## config.mk

```make
export PLATFORM = asap7
export DESIGN_NAME = stage_sequencer
export DESIGN_NICKNAME = d
export VERILOG_FILES = /design/src/rtl/stage_sequencer.sv
export SDC_FILE = /design/constraint.sdc
export NUM_CORES = 1
export LEC_CHECK = 0
export BUFFER_PORTS_ARGS = -buffer_cell BUFx2_ASAP7_75t_R
export CELL_PAD_IN_SITES_DETAIL_PLACEMENT = 2
export CELL_PAD_IN_SITES_GLOBAL_PLACEMENT = 2
export CORE_MARGIN = 1.2
export CORE_UTILIZATION = 36
export CORNER = BC
export DETAILED_ROUTE_END_ITERATION = 12
export PLACE_DENSITY = 0.84
export SYNTH_ARGS = -nofsm -noshare
export SYNTH_HDL_FRONTEND = slang
export SYNTH_SLANG_ARGS = --single-unit
```

## constraint.sdc

```tcl
# times in ps, capacitances in fF
create_clock -name i_clk_pix -period 320 [get_ports i_clk_pix]
set_input_delay 0 -clock i_clk_pix [delete_from_list [all_inputs] [get_ports i_clk_pix]]
set_output_delay 0 -clock i_clk_pix [all_outputs]
set_load 10 [all_outputs]
```

## src/rtl/stage_sequencer.sv

```systemverilog
`default_nettype none
// ============================================================================
// Module      : stage_sequencer
// Description : Frame-level controller for the scrolling stage renderer:
//               game FSM, per-frame map scroll, BCD score, renderer start/reset.
// Revision    : 1.0 - initial release
// ============================================================================
module stage_sequencer #(
    parameter int               MAP_W        = 16,
    parameter logic [MAP_W-1:0] MAP_END      = 16'd4000,
    parameter int               SPEED_W      = 4,
    parameter int               SCORE_PERIOD = 30,
    parameter int               LOAD_TIMEOUT = 8
) (
    input  logic               i_clk_pix,
    input  logic               i_rst,
    input  logic               i_frame_start,
    input  logic               i_play,
    input  logic               i_pause,
    input  logic               i_collide,
    input  logic [SPEED_W-1:0] i_speed,
    input  logic               i_stage_ready,
    output logic               o_stage_start,
    output logic               o_stage_rst_n,
    output logic [MAP_W-1:0]   o_map_x,
    output logic [2:0]         o_state,
    output logic               o_win,
    output logic               o_load_err,
    output logic [15:0]        o_score
);

    typedef enum logic [2:0] {
        ST_IDLE  = 3'd0,
        ST_LOAD  = 3'd1,
        ST_RUN   = 3'd2,
        ST_PAUSE = 3'd3,
        ST_OVER  = 3'd4
    } state_t;

    localparam int FC_W = (SCORE_PERIOD > 1) ? $clog2(SCORE_PERIOD) : 1;
    localparam int LC_W = (LOAD_TIMEOUT > 1) ? $clog2(LOAD_TIMEOUT) : 1;
    localparam logic [FC_W-1:0] c_FC_LAST = FC_W'(SCORE_PERIOD - 1);
    localparam logic [LC_W-1:0] c_LC_LAST = LC_W'(LOAD_TIMEOUT - 1);

    state_t            r_state;
    logic [MAP_W-1:0]  r_map_x;
    logic [15:0]       r_score;
    logic [FC_W-1:0]   r_frame_cnt;
    logic [LC_W-1:0]   r_load_cnt;
    logic              r_win;
    logic              r_load_err;
    logic              r_stage_start;
    logic              r_stage_rst_n;

    logic [MAP_W:0]    w_next_x;
    logic              w_reach_end;
    logic [15:0]       w_score_inc;

    // Per-digit BCD increment; holds at the 4-digit maximum.
    function automatic logic [15:0] bcd_inc(input logic [15:0] v);
        logic [15:0] r;
        logic        carry;
        r     = v;
        carry = 1'b1;
        if (v != 16'h9999) begin
            for (int i = 0; i < 4; i++) begin
                if (carry) begin
                    if (v[4*i +: 4] == 4'd9) begin
                        r[4*i +: 4] = 4'd0;
                    end else begin
                        r[4*i +: 4] = v[4*i +: 4] + 4'd1;
                        carry       = 1'b0;
                    end
                end
            end
        end
        return r;
    endfunction

    // One extra bit so a step past the end of the map cannot wrap.
    assign w_next_x    = {1'b0, r_map_x} + {{(MAP_W + 1 - SPEED_W){1'b0}}, i_speed};
    assign w_reach_end = (w_next_x >= {1'b0, MAP_END});
    assign w_score_inc = bcd_inc(r_score);

    always_ff @(posedge i_clk_pix) begin
        if (i_rst) begin
            r_state       <= ST_IDLE;
            r_map_x       <= '0;
            r_score       <= '0;
            r_frame_cnt   <= '0;
            r_load_cnt    <= '0;
            r_win         <= 1'b0;
            r_load_err    <= 1'b0;
            r_stage_start <= 1'b0;
            r_stage_rst_n <= 1'b0;
        end else begin
            r_stage_start <= 1'b0;
            r_stage_rst_n <= 1'b1;
            case (r_state)
                ST_IDLE: begin
                    if (i_play) begin
                        r_state       <= ST_LOAD;
                        r_stage_start <= 1'b1;
                        r_load_err    <= 1'b0;
                        r_load_cnt    <= '0;
                    end
                end
                ST_LOAD: begin
                    // Ready is checked first so it wins over a coincident timeout.
                    if (i_stage_ready) begin
                        r_state <= ST_RUN;
                    end else if (i_frame_start) begin
                        if (r_load_cnt == c_LC_LAST) begin
                            r_state       <= ST_IDLE;
                            r_load_err    <= 1'b1;
                            r_stage_rst_n <= 1'b0;
                        end else begin
                            r_load_cnt <= r_load_cnt + LC_W'(1);
                        end
                    end
                end
                ST_RUN: begin
                    if (i_collide) begin
                        r_state <= ST_OVER;
                        r_win   <= 1'b0;
                    end else if (i_frame_start && w_reach_end) begin
                        r_state <= ST_OVER;
                        r_map_x <= MAP_END;
                        r_win   <= 1'b1;
                    end else if (i_pause) begin
                        r_state <= ST_PAUSE;
                    end else if (i_frame_start) begin
                        r_map_x <= w_next_x[MAP_W-1:0];
                    end

                    // Score cadence follows every frame that actually advanced the map.
                    if (!i_collide && i_frame_start && (w_reach_end || !i_pause)) begin
                        if (r_frame_cnt == c_FC_LAST) begin
                            r_frame_cnt <= '0;
                            r_score     <= w_score_inc;
                        end else begin
                            r_frame_cnt <= r_frame_cnt + FC_W'(1);
                        end
                    end
                end
                ST_PAUSE: begin
                    if (i_pause) begin
                        r_state <= ST_RUN;
                    end
                end
                ST_OVER: begin
                    if (i_play) begin
                        r_state       <= ST_IDLE;
                        r_map_x       <= '0;
                        r_score       <= '0;
                        r_frame_cnt   <= '0;
                        r_win         <= 1'b0;
                        r_stage_rst_n <= 1'b0;
                    end
                end
                default: begin
                    r_state <= ST_IDLE;
                end
            endcase
        end
    end

    assign o_stage_start = r_stage_start;
    assign o_stage_rst_n = r_stage_rst_n;
    assign o_map_x       = r_map_x;
    assign o_state       = r_state;
    assign o_win         = r_win;
    assign o_load_err    = r_load_err;
    assign o_score       = r_score;

endmodule
`default_nettype wire
```

Word-level counts from Yosys, hierarchy flattened. Index checks and enable logic that the tools add are counted.

$add $sub $neg: 7. Magnitude comparators: 1. Equal/unequal tests: 31. Muxes and demuxes: 57. Bitwise operators: 1. Reductions and logical operators: 20.

Operator list (number): two-way mux 16 bit (8); case mux 16 bit (2 select lines) (2); two-way mux 3 bit (12); two-way mux 4 bit (7); != test 2 bit, second input constant (14); AND reduction 6 bit (4); AND reduction 5 bit (4); two-way mux 1 bit (19); adder 16 x 4 -> 17 bit (1); greater-or-equal comparator 17 x 12 -> 1 bit, second input constant (1); adder 4 x 1 -> 4 bit, second input constant (4); equality test 4 bit, second input constant (4); != test 16 bit, second input constant (1); two-way mux 5 bit (3); != test 3 bit, second input constant (5); case mux 3 bit (5 select lines) (1); case mux 5 bit (2 select lines) (1); equality test 3 x 2 -> 1 bit, second input constant (2); equality test 3 bit, second input constant (2); case mux 1 bit (2 select lines) (3); case mux 3 bit (2 select lines) (1); AND reduction 3 bit (2); adder 5 x 1 -> 5 bit, second input constant (1); equality test 5 bit, second input constant (1); 10 further kinds (14).

Flip-flop bits (word level): 47. Input port bits: 11. Output and inout bits: 39. Word-level logic and storage cells: 129.

Logic depth before layout (Yosys ltp). Gate-level depths: netlist of run 1.

Depth in word-level cells: 12. Mapped depth: 12. Mapped depth without buffers: 10.

Least setup slack after synthesis of run 1. Ideal clock, no wire load.

Kind: register -> register. From: register r_map_x[0], in the netlist o_map_x[0]. To: register r_map_x[3], in the netlist o_map_x[3]. Library setup time: 15.3 ps. Arrival time: 311.5 ps. Required time: 304.7 ps. Setup slack: -6.8 ps. Cell stages (with the launch flop): 13. Path buffers: 2. Period minus slack after synthesis: 326.8 ps. Cell sequence: DFFHQNx1 INVx1 AND2x2 FAx1 AO21x1 AOI211x1 AOI21x1 AO211x2 BUFx6f AO21x1 BUFx6f AND2x4 AO221x2.

Longest elaborated chain between the ends: 6. Elaborated cells on any way between the ends: 11. Those cells by class: 1 x add/sub; 1 x order compare; 2 x eq/ne; 5 x mux; 2 x reduce/logical.

Ends and longest elaborated chain: start: declaration (line 46) `logic [MAP_W-1:0] r_map_x;`; start signal: assignment (line 133) `r_map_x <= w_next_x[MAP_W-1:0];`; adder 16 x 4 -> 17 bit * (line 81) `assign w_next_x = {1'b0, r_map_x} + {{(MAP_W + 1 - SPEED_W){1'b0}}, i_speed};`; greater-or-equal comparator 17 x 12 -> 1 bit / two-way mux 16 bit (equally long branches) (line 82, 132); logical AND 1 bit / two-way mux 16 bit (equally long branches) (line 126, 130); two-way mux 16 bit (line 126) `end else if (i_frame_start && w_reach_end) begin`; two-way mux 16 bit (line 123) `if (i_collide) begin`; case mux 16 bit (2 select lines) (line 99) `case (r_state)`.

Mark *: on every way between the ends. The rest lies on a longest branch, timed or not. The select of a mux whose other input is x is not followed. A chain may end at the register's enable or synchronous reset.

Worst setup path after layout of run 1.
From: register r_map_x[0], in the netlist o_map_x[0]. To: register r_map_x[8], in the netlist o_map_x[8].

The elaborated chain is that of the path after synthesis.

==> results of run 1 <==
## cells by family after synthesis
group                      count (synthesis)  synth area share (%)
adders and majority gates                  4                  1.41
buffers and inverters                     76                  9.50
xor gates and xnor gates                   5                  1.89
and+or+nand+nor                          124                  27.4
DFF                                       47                  32.3
AOI/OAI and AO/OA                        106                  27.5
## layout make-up
class	instances	area [um^2]
fillers	786	64.2
multi-input cells	239	24.6
inverters	60	2.64
well taps	78	2.27
repair buffers	72	5.37
clock buffers	7	0.860
flip-flops and latches	47	13.7
## final timing paths
check	startpoint	endpoint	slack (ps)	depth (start not counted)
worst max-delay path	o_map_x[0]	o_map_x[8]	20	11
worst min-delay path	i_play	o_stage_start	0.9	4
worst max register to register	o_map_x[0]	o_map_x[8]	20	11
worst min register to register	o_map_x[12]	o_map_x[12]	45	2
## through the flow
step	worst slack (ps)	power, mW	utilization (%)
4_1_cts	22.4	0.594	43.5
3_5_place_dp	20.7	0.451	41.5
3_3_place_gp	28.1	0.449	41.5
2_1_floorplan	8.48	0.424	-
6_report	20.3	0.593	43.5
5_1_grt	7.53	0.609	43.5
## synthesized netlist by cell type, types with 3 or more instances
cell | count | area share [%]
DFFHQNx1 | 47 | 32
AND4x1 | 10 | 2.4
BUFx6f | 3 | 1.0
OA211x2 | 4 | 1.1
NOR2x1 | 16 | 3.3
OR5x1 | 5 | 1.4
NAND2x1 | 14 | 2.9
XNOR2x2 | 4 | 1.5
OR4x1 | 6 | 1.4
AOI21x1 | 17 | 4.7
AO21x1 | 34 | 7.0
AO32x1 | 14 | 3.9
AND5x1 | 6 | 1.7
AND2x2 | 19 | 3.9
MAJx2 | 3 | 0.93
INVx1 | 60 | 6.2
BUFx2 | 12 | 2.1
OR3x1 | 15 | 3.1
OA21x2 | 20 | 4.8
OR2x2 | 6 | 1.2
AO221x1 | 3 | 1.0
AND3x1 | 24 | 5.0
OAI21x1 | 6 | 1.7
## power by group through the flow
| stage | clock network (mW) | registers (mW) | logic [mW] |
|---|---|---|---|
| 2_1_floorplan | 0 | 0.263 | 0.162 |
| 3_3_place_gp | 0 | 0.269 | 0.180 |
| 3_5_place_dp | 0 | 0.269 | 0.182 |
| 4_1_cts | 0.143 | 0.260 | 0.191 |
| 5_1_grt | 0.148 | 0.262 | 0.199 |
| 6_report | 0.141 | 0.261 | 0.192 |
## flip-flops by register name (all words and copies together), names as in the netlist
register / count
r_load_cnt: 3
o_stage_start: 1
o_score: 16
o_state: 3
o_win: 1
o_stage_rst_n: 1
o_load_err: 1
r_frame_cnt: 5
o_map_x: 16
## worst reg2reg max path, delay by kind of cell (launching register included)
family / cells / stage delay (ps)
adders and majority gates: 1 / 30
AOI/OAI and AO/OA: 7 / 163
and+or+nand+nor: 1 / 20
buffers and inverters: 2 / 33
DFF: 1 / 47
## metal layers
metal	up-vias	wire, um	GRT usage (%)
M2	1929	441	16.7
M7	-	0	0
M3	132	544	15.8
M4	34	62	2.16
M1	1395	-	-
M6	0	0	0
M5	0	25	1.83
## what timing repair did
item / in CTS / in global routing
setup buffers: 0 / 0
setup endpoints to repair: 0 / 0
hold buffers: 19 / 0
hold endpoints to repair: 15 / 0
## layout by cell type, fill, tap and decap left out, drive strengths merged, types with 10 or more instances in the layout
cell type / count
BUF: 79
INV: 60
DFFHQN: 47
AO21: 35
AND3: 24
OA21: 20
AND2: 20
AOI21: 17
NOR2: 16
OR3: 15
NAND2: 14
AO32: 14
AND4: 10
==> results.yml, run 1 <==
sta:
  hold_viol: 0
  relSlewSlack_pct: 74.0
  fin_crit_sh_pct: 93.7
  finalSetupViolations: 0
  hold_ws_ps: 0.864
  worstMarginPinSlew_ps: 83.0
  drv_slew: 0
  fmax_mhz: 3340
  finalClockSkew_ps: 2.99
  setup_tns_ps: 0
  rsz0062_at_grt: "false"
  period_minus_slack_ps: 300
yosys:
  ys_ff_latch: 47
  async_flop_share_pct: 0
  synth.yosys.seq_area_share_pct: 32.3
  avgSynthCellArea_um2: 0.117
  yosysUniqueCellTypes: 34
  syn_nets: 374
  synth_flop_cell: "DFFHQNx1"
  synthCells: 362
  yosys_warnings: 1
  syn-cell-area_um2: 42.4
outcome:
  status: "complete, no violations"
cells_and_area:
  drive_above_1_share_pct: 33.4
  final_area_um2: 49.5
  area_growth_pct: 16.8
  antenna_cells: 0
  fin_cells: 503
  fin_nets: 437
die:
  dieArea_um2: 176
  start_util_pct: 37.3
  die_w_um: 13.2
  ioPinCount: 50
  die_h_um: 13.2
  rows: 39
  core_um2: 114
detailed_routing:
  firstDrtPassIters: 4
  routed_via_density: 6.94
  remaining_drc_errors: 0
  wl_um: 1070
  drt_iter0_markers: 67
  ant_nets: 0
  wl_per_cell_um: 2.14
  vias: 3490
placed_design:
  routabilityCongestion: 0.560
  dp.cells: 477
  port_buffers: 49
  placed_area_um2: 47.2
  place_hpwl_um: 764
global_route:
  grt_pass1_wl_um: 1750
  grtUsageTotal_pct: 7.53
  grt-ovfl-total: 0
  grt_max_degree: 43
  grt_pass1_vias: 3508
critical_path:
  worst-path-buf-inv: 2
  worstPathMaxFanout: 16
  path_cells: "INVx2 > AND2x2 > FAx1 > OA22x2 > AOI211x1 > AOI21x1 > AO211x2 > AOI21x1 > BUFx6f > AO221x1 > AOI21x1"
  criticalPathCategory: "register to register"
  crit_path_max_incr_delay_ps: 47
  worstPathRequired_ps: 357
  crit_slowest_cell: "DFFHQNx1"
  critPathArrivalTime_ps: 336
  critPathTopFamily: "compound AO/OA/AOI/OAI gates"
  end_kind: "register"
  crit_path_frequent_cell: "AOI21x1"
  startpoint_type: "register"
worst_hold_path:
  min_path_type: "input pin to register"
clocking:
  cts_buffers: 5
  clk_pin_slew_ps: 21
  tritoncts: "built"
  cts_sinks: 47
  clk_latency_ps: 44
  cts-root-buf: "BUFx4"
  cts-resized-gates: 0
  clockBufferDepth: 2
  htreeDepth: 2
pwr:
  power.switching_uw: 215
  p_seq_share_pct: 43.9
  ir_worst_vdd_mv: 4.27
  power_frac_clock_pct: 23.8
  pwr-share-comb_pct: 32.3
  p_int_uw: 379
  p_leak_nw: 32.2
  p_sw_share_pct: 36.2
  power_density_nw_per_um2: 12000
job:
  cap_violations: 0
No activity file was read; power rests on OpenSTA's default activity.
==> run 2, diff against run 1 <==
Settings changed: SETUP_SLACK_MARGIN set to 40.0.
==> results.yml, run 2 (same netlist as run 1, synthesis figures left out) <==
outcome:
  status: "complete, no violations"
cells_and_area:
  antenna_cells: 0
  final_area_um2: 50.4
  area_growth_pct: 19.0
  drive_above_1_share_pct: 35.7
  fin_cells: 512
  final_cell_mix: "68 x BUFx2, 58 x INVx1, 47 x DFFHQNx1"
  fill_cells: 750
  final_common_cell: "BUFx2"
  fin_util_pct: 44.3
  fin_nets: 445
die:
  dieArea_um2: 176
  die_w_um: 13.2
  core_um2: 114
  ioPinCount: 50
  rows: 39
  die_h_um: 13.2
  start_util_pct: 37.3
pwr:
  p_sw_share_pct: 36.3
  pwr-share-comb_pct: 33.4
  ir_worst_vdd_mv: 3.79
  power.switching_uw: 213
  power_density_nw_per_um2: 11600
  power.total_uw: 586
  p_seq_share_pct: 44.4
  p_int_uw: 373
  power_frac_clock_pct: 22.2
  p_leak_nw: 33.5
critical_path:
  worstPathRequired_ps: 356
  criticalPathCategory: "register to register"
  r2r_cells: 11
  r2r-end: "o_map_x[7]"
  r2r_slack_ps: 45
  rr_startpoint: "o_map_x[0]"
  worstPathMaxFanout: 8
  startpoint_type: "register"
  critPathArrivalTime_ps: 311
  end_kind: "register"
sta:
  fmax_mhz: 3640
  rsz0062_at_grt: "true"
  finalClockSkew_ps: 3.36
  setup_tns_ps: 0
  fin_crit_sh_pct: 86.0
  hold_viol: 0
  finalSetupViolations: 0
  worstMarginPinSlew_ps: 83.6
  drv_slew: 0
  period_minus_slack_ps: 275
  relSlewSlack_pct: 73.9
clocking:
  cts_buffers: 5
  clk_latency_ps: 45
  cts-root-buf: "BUFx4"
  clk_pin_slew_ps: 20
  htreeDepth: 2
  tritoncts: "built"
  clockBufferDepth: 2
  cts_sinks: 47
job:
  cap_violations: 0
placed_design:
  placed_area_um2: 47.4
  port_buffers: 49
  dp.cells: 477
  routabilityCongestion: 0.564
  place_hpwl_um: 773
global_route:
  grt_max_degree: 26
  grtUsageTotal_pct: 7.20
  grt-ovfl-total: 0
  grt_pass1_wl_um: 1700
  grt_pass1_vias: 3564
worst_hold_path:
  holdCritStartpoint: "i_play"
  whs_path_depth: 4
  min_to: "o_stage_rst_n"
  min_path_type: "input pin to register"
detailed_routing:
  wl_um: 1060
  wl_m4_um: 50
  vias: 3524
  wl_per_cell_um: 2.07
  wl_m2_um: 430
  m3_length_um: 551
  drt_iter0_markers: 69
  firstDrtPassIters: 4
  routed_via_density: 6.88
  remaining_drc_errors: 0
  ant_nets: 0
## run 2: cell types whose count changed in the layout (fill, tap and decap cells not counted)
cell and delta:
BUFx3 +7, AO21x1 -3, AO21x2 +3, BUFx6f +2
AND2x2 -1, AND2x4 +1, BUFx12 -1, BUFx4f +1
INVx1 -1, INVx3 +1
## run 2: repair_timing
action                                  in CTS  in global routing
pin swaps                                    2                  9
resized for setup                            0                  3
hold endpoints to repair                    15                  0
endpoints found under the setup margin      22                 27
gates cloned                                 0                  1
setup buffers                                4                  5
hold buffers                                17                  0
## run 2: through the flow
stage | hold WS, ps | worst slack [ps]
floorplan | 7.54 | 20.0
global placement | 23.5 | 26.4
detailed placement | 23.5 | 18.9
CTS | 0.685 | 41.0
global route | 1.36 | 33.8
finish | 0.621 | 44.9
## run 2: area by class of cell
class                   instances  area, um^2  share of cell area (%)
well taps                      78        2.27                    4.51
multi-input cells             239        24.7                    49.1
inverters                      60        2.67                    5.29
flip-flops and latches         47        13.7                    27.2
clock buffers                   8       0.816                    1.62
repair buffers                 80        6.20                    12.3
## run 2: power groups by stage
stage                     clock network [mW]  registers (mW)  logic [mW]
final                                  0.130           0.260       0.196
after global routing                   0.139           0.261       0.203
after CTS                              0.134           0.260       0.192
after detailed placement                   0           0.269       0.183
after global placement                     0           0.269       0.181
after floorplan                            0           0.263       0.162
## run 2: per-layer routing
layer / track usage (%) / part of all wire (%)
M2: 15.5 / 41
M3: 15.5 / 52
M4: 1.94 / 4.7
M5: 1.79 / 2.6
M6: 0 / 0
M7: 0 / 0
## run 2: worst max path at each step
stage | endpoint | startpoint | depth (start not counted)
after global placement | o_map_x[3] | o_map_x[0] | 10
after floorplan | o_map_x[3] | o_map_x[0] | 12
final | o_map_x[7] | o_map_x[0] | 11
after CTS | o_score[10] | o_map_x[0] | 11
after detailed placement | o_map_x[3] | o_map_x[0] | 10
after global routing | o_map_x[8] | o_map_x[0] | 11
## run 2: critical path, cell delays in order (launching register included)
cell,delay (ps)
DFFHQNx1,47
INVx3,7
AND2x4,15
FAx1,26
AO21x2,26
AOI211x1,18
AOI21x1,19
AO211x2,31
AOI21x1,20
BUFx6f,21
AO221x1,24
AOI21x1,10
==> run 3, diff against run 2 <==
Settings changed: GPL_TIMING_DRIVEN set to 0.
==> results.yml, run 3 (same netlist as run 1, synthesis figures left out) <==
detailed_routing:
  wl_m4_um: 67
  highest_layer: "M5"
  wl_per_cell_um: 2.10
  firstDrtPassIters: 4
  drt_iter0_markers: 77
  wl_m2_um: 452
  routed_via_density: 6.86
  ant_nets: 0
  m3_length_um: 554
  wl_um: 1110
  remaining_drc_errors: 0
  vias: 3615
clocking:
  clk_pin_slew_ps: 21
  cts-root-buf: "BUFx4"
  cts_buffers: 5
  cts_sinks: 47
  htreeDepth: 2
  clockBufferDepth: 2
  tritoncts: "built"
  clk_latency_ps: 45
critical_path:
  critPathArrivalTime_ps: 319
  criticalPathCategory: "register to register"
  crit_slowest_cell: "DFFHQNx1"
  worst-path-buf-inv: 3
  path_cells: "INVx3 > AND2x4 > FAx1 > OA22x2 > AO21x2 > AOI21x1 > AO211x2 > BUFx6f > AOI21x1 > BUFx6f > OR5x1 > AOI21x1"
  worstPathRequired_ps: 354
  crit_path_frequent_cell: "AOI21x1"
  worstPathMaxFanout: 9
  crit_path_max_incr_delay_ps: 46
  end_kind: "register"
  startpoint_type: "register"
  critPathTopFamily: "compound AO/OA/AOI/OAI gates"
pwr:
  power.total_uw: 636
  power_density_nw_per_um2: 12200
  p_leak_nw: 35.6
  ir_worst_vdd_mv: 4.33
die:
  die_h_um: 13.2
  core_um2: 114
  die_w_um: 13.2
  ioPinCount: 50
  rows: 39
  start_util_pct: 37.3
  dieArea_um2: 176
sta:
  fin_crit_sh_pct: 89.0
  worstMarginPinSlew_ps: 52.3
  fmax_mhz: 3510
  period_minus_slack_ps: 285
  hold_viol: 0
  finalWorstSetupSlack_ps: 35.2
  drv_slew: 0
  finalSetupViolations: 0
  finalClockSkew_ps: 3.31
  relSlewSlack_pct: 83.6
  setup_tns_ps: 0
  rsz0062_at_grt: "true"
placed_design:
  port_buffers: 49
  place_ws_ps: 16.4
  place_hpwl_um: 797
  placed_area_um2: 48.3
  routabilityCongestion: 0.558
cells_and_area:
  final_common_cell: "BUFx2"
  area_growth_pct: 23.2
  drive_above_1_share_pct: 37.4
  antenna_cells: 0
  final_cell_mix: "74 x BUFx2, 58 x INVx1, 47 x DFFHQNx1"
  final_area_um2: 52.2
  fin_util_pct: 45.9
  fin_nets: 460
global_route:
  grtUsageTotal_pct: 7.61
  grt_max_degree: 15
  grt-ovfl-total: 0
  grt_pass1_vias: 3607
  grt_pass1_wl_um: 1770
outcome:
  status: "complete, no violations"
worst_hold_path:
  min_path_type: "input pin to register"
job:
  cap_violations: 0
==> run 3: cell count changes in the layout (fill, tap and decap cells not counted) <==
cell    change
AND2x2      -1
AND2x4      +1
AO21x1      +2
AO21x2      -2
BUFx2       +6
BUFx24      +1
BUFx3       +5
BUFx6f      +3
==> run 3: final cells by class <==
cell class | count | area [um^2]
Tap cell | 78 | 2.27
Inverter | 60 | 2.67
Sequential cell | 47 | 13.7
Fill cell | 773 | 61.5
Clock buffer | 8 | 1.18
Buffer | 16 | 1.49
Timing Repair Buffer | 79 | 6.09
Multi-Input combinational cell | 239 | 24.8
==> run 3: path summary, 6_finish.rpt <==
check / slack (ps) / depth (start not counted) / startpoint / end
worst min-delay path: 2 / 4 / i_play / o_stage_start
worst max register to register: 35 / 12 / o_map_x[0] / r_frame_cnt[2]
worst max-delay path: 35 / 12 / o_map_x[0] / r_frame_cnt[2]
worst min register to register: 45 / 2 / o_map_x[15] / o_map_x[15]
==> run 3: worst min-delay path, stage by stage <==
cell	delay (ps)
BUFx2	11
BUFx2	15
AND4x1	18
AND2x2	16
==> run 3: per-layer routing <==
metal / vias up / global-route usage [%]
M1: 1442 / -
M4: 32 / 2.07
M3: 142 / 16.3
M5: 0 / 1.88
M7: - / 0
M2: 1999 / 16.5
M6: 0 / 0
==> run 3: report_power, final <==
| part | switching, mW | leakage (nW) | internal (mW) |
|---|---|---|---|
| clock network | 0.0783 | 1.01 | 0.0941 |
| registers | 0.0126 | 7.73 | 0.242 |
| logic | 0.129 | 26.9 | 0.0794 |
==> run 3: per-stage QoR <==
stage,instances,hold slack [ps]
global route,527,1.24
detailed placement,489,23.6
finish,527,1.95
global placement,489,23.6
floorplan,362,7.54
CTS,522,1.08
==> run 3: what timing repair did <==
action | CTS | global route
resized for setup | 0 | 4
hold buffers | 15 | 0
hold endpoints to repair | 12 | 0
pin swaps | 11 | 10
setup buffers | 10 | 5
endpoints found under the setup margin | 23 | 32
